--- src/rtl/truth_table_sweeper_if.sv ---
// Harness-side bundle for one truth-table sweeper: control, expected code,
// drive/observe of the function under test and the captured result.
interface truth_table_sweeper_if;
  logic       start;
  logic       abort;
  logic [7:0] expected;
  logic [2:0] dut_in;
  logic       dut_out;
  logic       busy;
  logic       done;
  logic [7:0] table_code;  // 'table' is a reserved word in SystemVerilog
  logic       match;

  modport master (
    output start, abort, expected, dut_out,
    input  dut_in, busy, done, table_code, match
  );

  modport slave (
    input  start, abort, expected, dut_out,
    output dut_in, busy, done, table_code, match
  );
endinterface

--- src/rtl/truth_table_sweeper.sv ---
// Steps a 3-input function through all 8 input vectors, waits a settle interval
// on each, captures the 8-bit truth-table code and compares it with a latched expectation.
module truth_table_sweeper #(
  parameter int unsigned SETTLE_CYCLES = 4,
  parameter int unsigned CNT_W         = 8
) (
  input logic                  clk,
  input logic                  rst,
  truth_table_sweeper_if.slave bus
);

  localparam int unsigned IDX_W  = 3;
  localparam int unsigned CODE_W = 8;
  localparam logic [CNT_W-1:0] CNT_LAST = CNT_W'(SETTLE_CYCLES - 1);
  localparam logic [IDX_W-1:0] IDX_LAST = IDX_W'(7);

  typedef enum logic [1:0] {IDLE, SETTLE, SAMPLE, DONE} state_t;

  state_t              state_q, state_d;
  logic [IDX_W-1:0]    idx_q, idx_d;
  logic [CNT_W-1:0]    cnt_q, cnt_d;
  logic [IDX_W-1:0]    vec_q, vec_d;
  logic                busy_q, busy_d;
  logic                done_q, done_d;
  logic [CODE_W-1:0]   code_q, code_d;
  logic                match_q, match_d;
  logic [CODE_W-1:0]   exp_q, exp_d;

  // State and registered outputs
  always_ff @(posedge clk) begin
    if (rst) begin
      state_q <= IDLE;
      idx_q   <= '0;
      cnt_q   <= '0;
      vec_q   <= '0;
      busy_q  <= 1'b0;
      done_q  <= 1'b0;
      code_q  <= '0;
      match_q <= 1'b0;
      exp_q   <= '0;
    end else begin
      state_q <= state_d;
      idx_q   <= idx_d;
      cnt_q   <= cnt_d;
      vec_q   <= vec_d;
      busy_q  <= busy_d;
      done_q  <= done_d;
      code_q  <= code_d;
      match_q <= match_d;
      exp_q   <= exp_d;
    end
  end

  // Next-state and next-output logic
  always_comb begin
    state_d = state_q;
    idx_d   = idx_q;
    cnt_d   = cnt_q;
    vec_d   = vec_q;
    busy_d  = busy_q;
    done_d  = 1'b0;
    code_d  = code_q;
    match_d = match_q;
    exp_d   = exp_q;

    case (state_q)
      IDLE: begin
        if (bus.start && !bus.abort) begin
          idx_d   = '0;
          cnt_d   = '0;
          vec_d   = '0;
          code_d  = '0;
          match_d = 1'b0;
          exp_d   = bus.expected;
          busy_d  = 1'b1;
          state_d = SETTLE;
        end
      end
      SETTLE: begin
        cnt_d = cnt_q + CNT_W'(1);
        if (cnt_q == CNT_LAST) begin
          state_d = SAMPLE;
        end
      end
      SAMPLE: begin
        // Input 000 lands in the MSB, input 111 in the LSB
        code_d[~idx_q] = bus.dut_out;
        if (idx_q == IDX_LAST) begin
          done_d  = 1'b1;
          match_d = (code_d == exp_q);
          state_d = DONE;
        end else begin
          idx_d   = idx_q + IDX_W'(1);
          vec_d   = idx_q + IDX_W'(1);
          cnt_d   = '0;
          state_d = SETTLE;
        end
      end
      DONE: begin
        busy_d  = 1'b0;
        state_d = IDLE;
      end
      default: state_d = IDLE;
    endcase

    // Abort wins over every in-sweep transition
    if (bus.abort && (state_q != IDLE)) begin
      state_d = IDLE;
      idx_d   = '0;
      cnt_d   = '0;
      vec_d   = '0;
      busy_d  = 1'b0;
      done_d  = 1'b0;
      code_d  = '0;
      match_d = 1'b0;
    end
  end

  assign bus.dut_in     = vec_q;
  assign bus.busy       = busy_q;
  assign bus.done       = done_q;
  assign bus.table_code = code_q;
  assign bus.match      = match_q;

endmodule

--- src/flat_wrapper.sv ---
// flat-port wrapper written by rule: the top's interface ports become plain ports
module truth_table_sweeper_flat 
#(
  parameter int unsigned SETTLE_CYCLES = 4,
  parameter int unsigned CNT_W         = 8
)
  (clk, rst, bus_start, bus_abort, bus_expected, bus_dut_out, bus_dut_in, bus_busy, bus_done, bus_table_code, bus_match);
  truth_table_sweeper_if bus_i ();
  input logic clk;
  input logic rst;
  input wire logic [$bits(bus_i.start)-1:0] bus_start;
  input wire logic [$bits(bus_i.abort)-1:0] bus_abort;
  input wire logic [$bits(bus_i.expected)-1:0] bus_expected;
  input wire logic [$bits(bus_i.dut_out)-1:0] bus_dut_out;
  output wire logic [$bits(bus_i.dut_in)-1:0] bus_dut_in;
  output wire logic [$bits(bus_i.busy)-1:0] bus_busy;
  output wire logic [$bits(bus_i.done)-1:0] bus_done;
  output wire logic [$bits(bus_i.table_code)-1:0] bus_table_code;
  output wire logic [$bits(bus_i.match)-1:0] bus_match;
  assign bus_i.start = bus_start;
  assign bus_i.abort = bus_abort;
  assign bus_i.expected = bus_expected;
  assign bus_i.dut_out = bus_dut_out;
  assign bus_dut_in = bus_i.dut_in;
  assign bus_busy = bus_i.busy;
  assign bus_done = bus_i.done;
  assign bus_table_code = bus_i.table_code;
  assign bus_match = bus_i.match;
  truth_table_sweeper #(.SETTLE_CYCLES(SETTLE_CYCLES), .CNT_W(CNT_W)) u_core (.clk(clk), .rst(rst), .bus(bus_i));
endmodule
--- config.mk ---
export PLATFORM = ihp-sg13g2
export DESIGN_NAME = truth_table_sweeper_flat
export DESIGN_NICKNAME = d
export VERILOG_FILES = /design/src/rtl/truth_table_sweeper_if.sv /design/src/rtl/truth_table_sweeper.sv /design/src/flat_wrapper.sv
export SDC_FILE = /design/constraint.sdc
export NUM_CORES = 1
export LEC_CHECK = 0
export BUFFER_PORTS_ARGS = -buffer_cell sg13g2_buf_4
export CELL_PAD_IN_SITES_DETAIL_PLACEMENT = 1
export CELL_PAD_IN_SITES_GLOBAL_PLACEMENT = 1
export CORE_MARGIN = 20
export CORE_UTILIZATION = 46
export CTS_CLUSTER_DIAMETER = 60
export DETAILED_ROUTE_END_ITERATION = 8
export GPL_TIMING_DRIVEN = 1
export PLACE_DENSITY = 0.92
export SYNTH_ARGS = -nofsm -noshare
export SYNTH_HDL_FRONTEND = slang
export SYNTH_SLANG_ARGS = --single-unit
--- constraint.sdc ---
create_clock -name clk -period 1.8 [get_ports clk]
set_clock_uncertainty 0.15 [all_clocks]
set_input_delay 0.09 -clock clk [delete_from_list [all_inputs] [get_ports clk]]
set_output_delay 0.09 -clock clk [all_outputs]
set_load 0.05 [all_outputs]
==> results of run 1 <==
## cells in the final DEF (no fill, tap or decap)
cell type,count
nor2_2,2
nor4_1,2
xnor2_1,2
and4_1,2
nand2b_2,2
dfrbpq_1,32
inv_1,7
a22oi_1,11
nand3b_1,6
nor3_2,1
a21o_1,2
buf_1,12
or4_1,1
a21oi_2,1
mux2_1,3
xor2_1,8
buf_4,35
nand4_1,6
and3_1,2
o21ai_1,21
nor2b_1,9
or2_1,2
nand2b_1,9
tiehi,32
nor3_1,3
and2_1,5
dlygate4sd3_1,12
a21oi_1,25
nor2_1,26
nand2_1,20
## registers in the layout, indices dropped and copies added, names as in the netlist
| signal | count |
|---|---|
| u_core.bus.busy | 1 |
| u_core.exp_q | 8 |
| u_core.idx_q | 3 |
| u_core.cnt_q | 8 |
| u_core.bus.done | 1 |
| u_core.state_q | 2 |
| u_core.bus.match | 1 |
| u_core.bus.table_code | 8 |
## cell families (layout without fill, tap and decap cells)
kind of cell              Yosys count  count (layout)  synth area share [%]
AOI/OAI and AO/OA                  60              60                  16.9
xor gates and xnor gates           10              10                  4.25
buffers and inverters              17              66                  5.15
DFF                                32              32                  45.9
muxes                               3               3                  1.59
other                               1              32                 0.213
and+or+nand+nor                    98              98                  26.0
## routing by layer
layer	track usage [%]	share of wire, %
Metal2	18.7	54
Metal4	0	2.5
Metal5	0	0
Metal3	10.6	44
## metrics by stage
| stage | worst slack [ns] | cells | hold WS, ns | area [sq um] | util [%] |
|---|---|---|---|---|---|
| 5_1_grt | 0.180 | 301 | 0.0435 | 4290 | 60.1 |
| 4_1_cts | 0.283 | 301 | 0.0352 | 4290 | 60.1 |
| 3_5_place_dp | 0.372 | 280 | 0.116 | 3970 | 55.5 |
| 6_report | 0.205 | 301 | 0.0425 | 4290 | 60.1 |
| 2_1_floorplan | 0.352 | 252 | 0.0458 | 3640 | - |
| 3_3_place_gp | 0.418 | 280 | 0.110 | 3970 | 55.5 |
## worst max-delay path by stage
stage               slack, ns  cells after the start               end
floorplan                0.35                      5  u_core.bus.match
global placement         0.42                      5  u_core.bus.match
detailed placement       0.37                      6  u_core.bus.match
CTS                      0.28                      4   u_core.bus.done
global route             0.18                      4   u_core.bus.done
finish                   0.21                      4   u_core.bus.done
## repair_timing
action	in CTS	in global routing
setup endpoints to repair	0	0
endpoints found under the hold margin	10	0
hold buffers	12	0
## worst register-to-register path: stages (launching register included)
cell and delay (ns):
dfrbpq_1 0.23, nand2b_1 0.28, nor4_1 0.27, dlygate4sd3_1 0.45, and2_1 0.10
## power by group through the flow
stage	Sequential (uW)	Clock (uW)	Combinational [uW]
after floorplan	1010	0	101
after global placement	1010	0	153
after detailed placement	1010	0	158
after CTS	1000	365	174
after global routing	1000	394	196
final	1000	361	179
## layout make-up
| type | count | area (sq um) | area share [%] |
|---|---|---|---|
| inverter | 7 | 38.1 | 0.888 |
| multi-input combinational | 171 | 1660 | 38.8 |
| clock buffer | 9 | 131 | 3.04 |
| sequential | 32 | 1570 | 36.5 |
| timing repair buffer | 50 | 660 | 15.4 |
| tie | 32 | 232 | 5.41 |
==> flow_summary.ini, run 1 <==
[outcome]
status = complete, no violations

[clock_network]
path_clk_slew_ns = 0.04
cts_resized = 0
postCtsSetupRepairBufs = 0
clock_latency_ns = 0.23
cts_sinks = 32
cts_tree = done
htreeDepth = 3
cts_buffer_depth = 2
cts_root_buf = buf_4
cts_buffers = 9

[worst_setup_path]
slowest_stage = dlygate4sd3_1
cpPeakStageDelay_ns = 0.45
critPathRequiredTime_ns = 1.76
r2r_cells = 4
arrival_ns = 1.55
crit_chain = nand2b_1 -> nor4_1 -> dlygate4sd3_1 -> and2_1
cp_top_family = simple AND/OR/NAND/NOR gates
worstSetupStartpointType = flop
r2r_setup_slack_ns = 0.21
r2r-start = u_core.state_q[0]
cp_max_fo = 8
critPathBufInv = 1
end_kind = flop
r2r-end = u_core.bus.done
worstSetupPathType = reg2reg
startpoint = u_core.state_q[0]

[drt]
routed_wl_um = 7790
routed_via_density = 5.90
firstDrtPassIters = 4
route.metal4.wl_um = 193
drt-metal2-wl_um = 4200
wl_metal3_um = 3390
drc = 0
vias = 1775
ant_nets = 0
wire_per_inst_um = 25.9
drt_iter0_drc = 54

[yosys]
synth_top_area_cell = dfrbpq_1
synth_flop_cell = dfrbpq_1
synth.yosys.seq_area_share_pct = 45.9
avgSynthCellArea_sq_um = 15.5
yosysUniqueCellTypes = 32
ys_ff_latch = 32
synthTopCellsByArea = dfrbpq_1 (46%), a21oi_1 (6.6%), o21ai_1 (5.6%), nor2_1 (5.5%), nand2_1 (4.3%)
syn_area_sq_um = 3410
synthTopCellsByCount = dfrbpq_1 (32), nor2_1 (26), a21oi_1 (25)
synth_top_area_share_pct = 45.9
synthCells = 221
yosysWarnings = 1
yosys.cell_count.top_type = dfrbpq_1

[sta]
finalSetupTns_ns = 0
drv_fanout = 0
rsz0062_at_grt = no
min_period_over_period_pct = 88.6
timing.final.crit_period_ns = 1.59
slew_viol_final = 0
relSlewSlack_pct = 84.8
tightest_slew_ns = 0.382
finalSetupViolCount = 0
fmax_ghz = 0.627
finalHoldViolations = 0

[worst_hold_path]
min_from = bus_start
worstHoldPathType = in2reg
hold_path_depth = 4
min_to = u_core.bus.busy

[global_route]
grt_pass1_vias = 1833
grt_pass1_wl_um = 12200
grt_max_degree = 9
grt_usage_pct = 7.05
grt.overflow.total = 0
antenna_found_initial = 0

[finish]
n_antenna_cell = 0
fin_nets = 316
fillers = 494
syn_to_final_growth_pct = 25.7
drive_gt1_share_pct = 13.6

[floorplanning]
pin_count = 27
dieArea_sq_um = 15900
core-area_sq_um = 7150
die_h_um = 126
rows = 22
die_w_um = 126
taps = 0
initial_core_util_pct = 47.8

[place]
portBuffers = 26
hpwl_um = 5530
gp_congestion = 0.497

[pwr]
p_clk_share_pct = 23.4
p_leak_uw = 0.169
p_total_uw = 1540
powerDensity_nw_per_um2 = 359
p_int_uw = 1240
comb_power_share_pct = 11.6
netSwitchingPower_uw = 299
seqPwrFrac_pct = 65.0
power_switching_share_pct = 19.4
peakVddDrop_mv = 2.59

[run]
drv_cap = 0
Note: power is estimated with default switching activity, not from simulation.
==> inputs of run 2 (changes only) <==
--- a/config.mk
+++ b/config.mk
@@ -6,14 +6,13 @@
 export NUM_CORES = 1
 export LEC_CHECK = 0
 export BUFFER_PORTS_ARGS = -buffer_cell sg13g2_buf_4
-export CELL_PAD_IN_SITES_DETAIL_PLACEMENT = 1
-export CELL_PAD_IN_SITES_GLOBAL_PLACEMENT = 1
 export CORE_MARGIN = 20
-export CORE_UTILIZATION = 46
+export CORE_UTILIZATION = 58
 export CTS_CLUSTER_DIAMETER = 60
 export DETAILED_ROUTE_END_ITERATION = 8
 export GPL_TIMING_DRIVEN = 1
-export PLACE_DENSITY = 0.92
+export MAX_ROUTING_LAYER = Metal4
+export PLACE_DENSITY_LB_ADDON = 0.08
 export SYNTH_ARGS = -nofsm -noshare
 export SYNTH_HDL_FRONTEND = slang
 export SYNTH_SLANG_ARGS = --single-unit
==> run 2 against run 1 <==
  * Sequential power hardly changed
  * Clock power shrank 6.1%
  * Setup slack got worse by 0.024 ns
  * Die area decreased by 14%
  * Via count fell by 3.6%
  * Fmax fell by 1.5%
  * Combinational power down 4%
  * Non-clock buffer count is 2 higher
  * Final cell count increased by 0.66%
  * Hold slack worse by 0.0056 ns
  * Design area is 0.13% higher
  * First-iteration DRC count is 1.9% higher
==> flow_summary.ini, run 2 (synthesis results as in run 1) <==
[outcome]
status = complete, no violations

[global_route]
grt_pass1_wl_um = 10300
grt_max_degree = 9
antenna_found_initial = 0
grt_usage_pct = 9.33
grt.overflow.total = 0
grt_pass1_vias = 1740

[drt]
routed_via_density = 5.65
drt_iter0_drc = 55
drc = 0
ant_nets = 0
vias = 1711
wire_per_inst_um = 20.7
firstDrtPassIters = 4
routed_wl_um = 6270

[worst_setup_path]
worstSetupStartpointType = flop
arrival_ns = 1.56
end_kind = flop
critPathRequiredTime_ns = 1.75
cp_max_fo = 7
worstSetupPathType = reg2reg

[clock_network]
htreeDepth = 3
cts_root_buf = buf_4
cts_buffers = 9
cts_buffer_depth = 2
postCtsSetupRepairBufs = 0
clock_latency_ns = 0.22
cts_tree = done
path_clk_slew_ns = 0.04
cts_sinks = 32

[sta]
min_period_over_period_pct = 89.9
timing.final.crit_period_ns = 1.62
rsz0062_at_grt = no
finalSetupViolCount = 0
slew_viol_final = 0
finalHoldViolations = 0
whs_ns = 0.0369
tightest_slew_ns = 0.334
finalSetupTns_ns = 0
drv_fanout = 0
fmax_ghz = 0.618
relSlewSlack_pct = 86.7

[floorplanning]
core-area_sq_um = 5480
die_h_um = 117
initial_core_util_pct = 62.3
taps = 0
rows = 19
pin_count = 27
dieArea_sq_um = 13600
die_w_um = 117

[finish]
final_common_cell = buf_4
drive_gt1_share_pct = 13.5
fin_nets = 318
final_cell_mix = buf_4 (35), dfrbpq_1 (32), tiehi (32)
multi_input_area_sq_um = 1660
syn_to_final_growth_pct = 25.9
final-seq-area_sq_um = 1570
n_antenna_cell = 0
fillers = 237

[worst_hold_path]
worstHoldPathType = in2reg

[pwr]
peakVddDrop_mv = 5.03
p_leak_uw = 0.101
powerDensity_nw_per_um2 = 352

[place]
portBuffers = 26
gp_congestion = 0.605
hpwl_um = 4850

[run]
drv_cap = 0
## run 2: changes by cell type in the layout (fill, tap and decap cells not counted), sizes merged
cell / delta
buf: +3
dlygate4sd3: -1
## run 2: critical path, stage by stage (launching register included)
cell and delay [ns]:
dfrbpq_1 0.21, buf_1 0.17, mux2_1 0.14, nor3_1 0.04, nor4_1 0.14, dlygate4sd3_1 0.45, nand4_1 0.11, o21ai_1 0.10
## run 2: per-layer routing
layer | GRT usage, % | wire [um] | part of all wire [%]
Metal2 | 16.3 | 3050 | 49
Metal3 | 11.1 | 2990 | 48
Metal4 | 0 | 231 | 3.7
Metal5 | - | 0 | 0
## run 2: final timing paths
kind | startpoint | cells past startpoint | to | slack, ns
setup / recovery | u_core.idx_q[0] | 7 | u_core.bus.match | 0.18
hold / removal | bus_start | 4 | u_core.bus.busy | 0.04
setup reg to reg | u_core.idx_q[0] | 7 | u_core.bus.match | 0.18
hold reg to reg | u_core.bus.match | 2 | u_core.bus.match | 0.15
## run 2: layout make-up
| cell class | instances | share of cell area (%) |
|---|---|---|
| clock buffers | 9 | 3.04 |
| inverters | 7 | 0.886 |
| multi-input cells | 171 | 38.7 |
| flip-flops and latches | 32 | 36.5 |
| tie cells | 32 | 5.40 |
| repair buffers | 52 | 15.5 |
## run 2: metrics by stage
stage	utilization, %	setup WS [ns]	instance area [sq um]	power, uW	cells
after global routing	78.4	0.0627	4300	1570	303
final	78.4	0.181	4300	1510	303
after detailed placement	72.8	0.446	3990	1170	283
after floorplan	-	0.352	3640	1120	252
after global placement	72.8	0.473	3990	1160	283
after CTS	78.4	0.213	4300	1520	303
## run 2: report_power, final
part / internal [uW] / switching, uW
sequential: 987 / 14.2
combinational: 73.0 / 98.4
clock: 182 / 157
total: 1240 / 269
## run 2: repair_timing
item,CTS,global route
hold buffers,11,0
hold endpoints to repair,11,0
resized for setup,0,0
endpoints found under the setup margin,0,0
==> inputs of run 3 (changes only) <==
--- a/config.mk
+++ b/config.mk
@@ -5,9 +5,10 @@
 export SDC_FILE = /design/constraint.sdc
 export NUM_CORES = 1
 export LEC_CHECK = 0
+export ABC_AREA = 1
 export BUFFER_PORTS_ARGS = -buffer_cell sg13g2_buf_4
 export CORE_MARGIN = 20
-export CORE_UTILIZATION = 58
+export CORE_UTILIZATION = 57
 export CTS_CLUSTER_DIAMETER = 60
 export DETAILED_ROUTE_END_ITERATION = 8
 export GPL_TIMING_DRIVEN = 1
==> run 3 against run 2 <==
  * Synthesized area fell by 2.7%
  * Flip-flop and latch count did not move
  * Register-to-register slack improved by 0.21 ns
  * Synthesized cell count rose by 4.1%
  * Design area fell by 3.8%
  * Critical path depth rose by 3
  * Fmax rose by 15%
  * First-iteration DRC count fell by 20%
  * Largest power group unchanged
  * Highest routed layer unchanged
==> flow_summary.ini, run 3 <==
[floorplanning]
core-area_sq_um = 5450
rows = 19
dieArea_sq_um = 13500
initial_core_util_pct = 61.0
die_w_um = 116
die_h_um = 116
taps = 0
pin_count = 27

[place]
gp_congestion = 0.615
hpwl_um = 4810
portBuffers = 26

[pwr]
p_clk_share_pct = 20.5
seqPwrFrac_pct = 62.8
comb_power_share_pct = 16.6
netSwitchingPower_uw = 361
power_switching_share_pct = 21.8
peakVddDrop_mv = 4.32
p_int_uw = 1300
powerDensity_nw_per_um2 = 401
p_leak_uw = 0.102

[clock_network]
htreeDepth = 3
clock_latency_ns = 0.22
path_clk_slew_ns = 0.04
cts_buffers = 9
cts_root_buf = buf_4
cts_buffer_depth = 2
cts_tree = done
cts_sinks = 32
cts_resized = 0

[sta]
min_period_over_period_pct = 78.5
drv_fanout = 0
finalHoldViolations = 0
rsz0062_at_grt = no
slew_viol_final = 0
tightest_slew_ns = 0.377
fmax_ghz = 0.708
timing.final.crit_period_ns = 1.41
relSlewSlack_pct = 85.0
finalSetupTns_ns = 0
finalSetupViolCount = 0

[finish]
final-seq-area_sq_um = 1570
final_cell_mix = nand2_1 (40), buf_4 (35), dfrbpq_1 (32), tiehi (32)
fillers = 260
n_antenna_cell = 0
final_common_cell = nand2_1
drive_gt1_share_pct = 17.5
utilization_pct = 75.9
syn_to_final_growth_pct = 24.5
multi_input_area_sq_um = 1450
fin_nets = 323

[yosys]
synth_flop_cell = dfrbpq_1
synthCells = 230
yosysUniqueCellTypes = 29
syn_area_sq_um = 3320
ys_ff_latch = 32
synth.yosys.seq_area_share_pct = 47.2
yosys.cell_count.top_type = nand2_1
avgSynthCellArea_sq_um = 14.4
synthTopCellsByArea = dfrbpq_1 (47%), nand2_1 (8.7%), a21oi_1 (6.3%), nand3_1 (6.3%), o21ai_1 (4.6%)
synth_top_area_share_pct = 47.2
synthTopCellsByCount = nand2_1 (40), dfrbpq_1 (32), a21oi_1 (23), nand3_1 (23), inv_1 (22)
yosysWarnings = 1
synth_top_area_cell = dfrbpq_1

[worst_hold_path]
worstHoldPathType = in2reg
min_to = u_core.bus.busy
min_from = rst
hold_path_depth = 4

[drt]
routed_wl_um = 6050
wire_per_inst_um = 19.6
routed_via_density = 5.16
firstDrtPassIters = 4
vias = 1589
ant_nets = 0
drc = 0
drt_iter0_drc = 44

[worst_setup_path]
cp_max_fo = 8
path_common_cell = nor2_1
critPathRequiredTime_ns = 1.75
worstSetupStartpointType = flop
crit_chain = buf_1 -> inv_1 -> nand3_1 -> o21ai_1 -> nor2_1 -> nor2_1 -> nand2_1 -> nor2_2 -> nand2_2 -> a21oi_2
r2r-end = u_core.bus.match
arrival_ns = 1.36
r2r_setup_slack_ns = 0.39
critPathBufInv = 2
r2r-start = u_core.idx_q[1]
end_kind = flop
cp_top_family = simple AND/OR/NAND/NOR gates
r2r_cells = 10
worstSetupPathType = reg2reg
cpPeakStageDelay_ns = 0.22
slowest_stage = dfrbpq_1

[outcome]
status = complete, no violations

[global_route]
grt_usage_pct = 9.14
antenna_found_initial = 0
grt_pass1_vias = 1614
grt_max_degree = 9
grt_pass1_wl_um = 9850
grt.overflow.total = 0

[run]
drv_cap = 0
[run 3: cells by family (layout without fill, tap and decap cells)]
group	Yosys count	after routing	synth area share, %
compound gates	43	43	12.2
xor+xnor	2	2	0.874
buf+inv	35	82	8.90
flops	32	32	47.2
other cells	1	32	0.218
simple gates	117	117	30.6
[run 3: area by class of cell]
class,instances,area share [%]
Clock buffer,9,3.16
Inverter,25,3.51
Multi-Input combinational cell,162,35.1
Sequential cell,32,37.9
Tie cell,32,5.61
Timing Repair Buffer,48,14.7
[run 3: timing repair]
| action | 4_1_cts | 5_1_grt |
|---|---|---|
| hold buffers | 8 | 0 |
| endpoints found under the hold margin | 8 | 0 |
| setup buffers | 0 | 0 |
[run 3: worst max path at each step]
stage                                  end  slack [ns]              start  depth (start not counted)
after floorplan           u_core.bus.match        0.40    u_core.idx_q[1]                         11
final                     u_core.bus.match        0.39    u_core.idx_q[1]                         10
after detailed placement  u_core.bus.match        0.43    u_core.idx_q[1]                         10
after global placement    u_core.bus.match        0.43    u_core.idx_q[1]                         10
after CTS                 u_core.bus.match        0.40    u_core.idx_q[1]                         10
after global routing       u_core.cnt_q[1]        0.27  u_core.state_q[1]                          9
[run 3: worst reg2reg max path, stage delays in order (launching register included)]
cell and delay [ns]:
dfrbpq_1 0.22, buf_1 0.16, inv_1 0.08, nand3_1 0.12, o21ai_1 0.20, nor2_1 0.07
nor2_1 0.07, nand2_1 0.06, nor2_2 0.06, nand2_2 0.06, a21oi_2 0.05
[run 3: through the flow]
stage               std cells  hold WS, ns  cell area [sq um]  power [uW]  setup WS, ns
detailed placement        291        0.145               3880        1310         0.433
global placement          291        0.136               3880        1310         0.432
global route              308       0.0185               4140        1740         0.270
floorplan                 261       0.0799               3550        1250         0.404
finish                    308       0.0247               4140        1660         0.387
CTS                       308      0.00866               4140        1670         0.400
[run 3: per-layer routing]
metal	wire length [um]	share of wire, %	vias to the layer above	GRT usage [%]
Metal1	-	-	904	-
Metal2	3390	56	667	17.9
Metal3	2520	42	18	9.45
Metal4	138	2.3	0	0
Metal5	0	0	-	-
[run 3: power by group through the flow]
| stage | Clock, uW | Sequential (uW) | Combinational (uW) |
|---|---|---|---|
| global placement | 0 | 1050 | 258 |
| floorplan | 0 | 1060 | 187 |
| CTS | 351 | 1040 | 273 |
| detailed placement | 0 | 1050 | 261 |
| finish | 341 | 1040 | 276 |
| global route | 381 | 1050 | 307 |
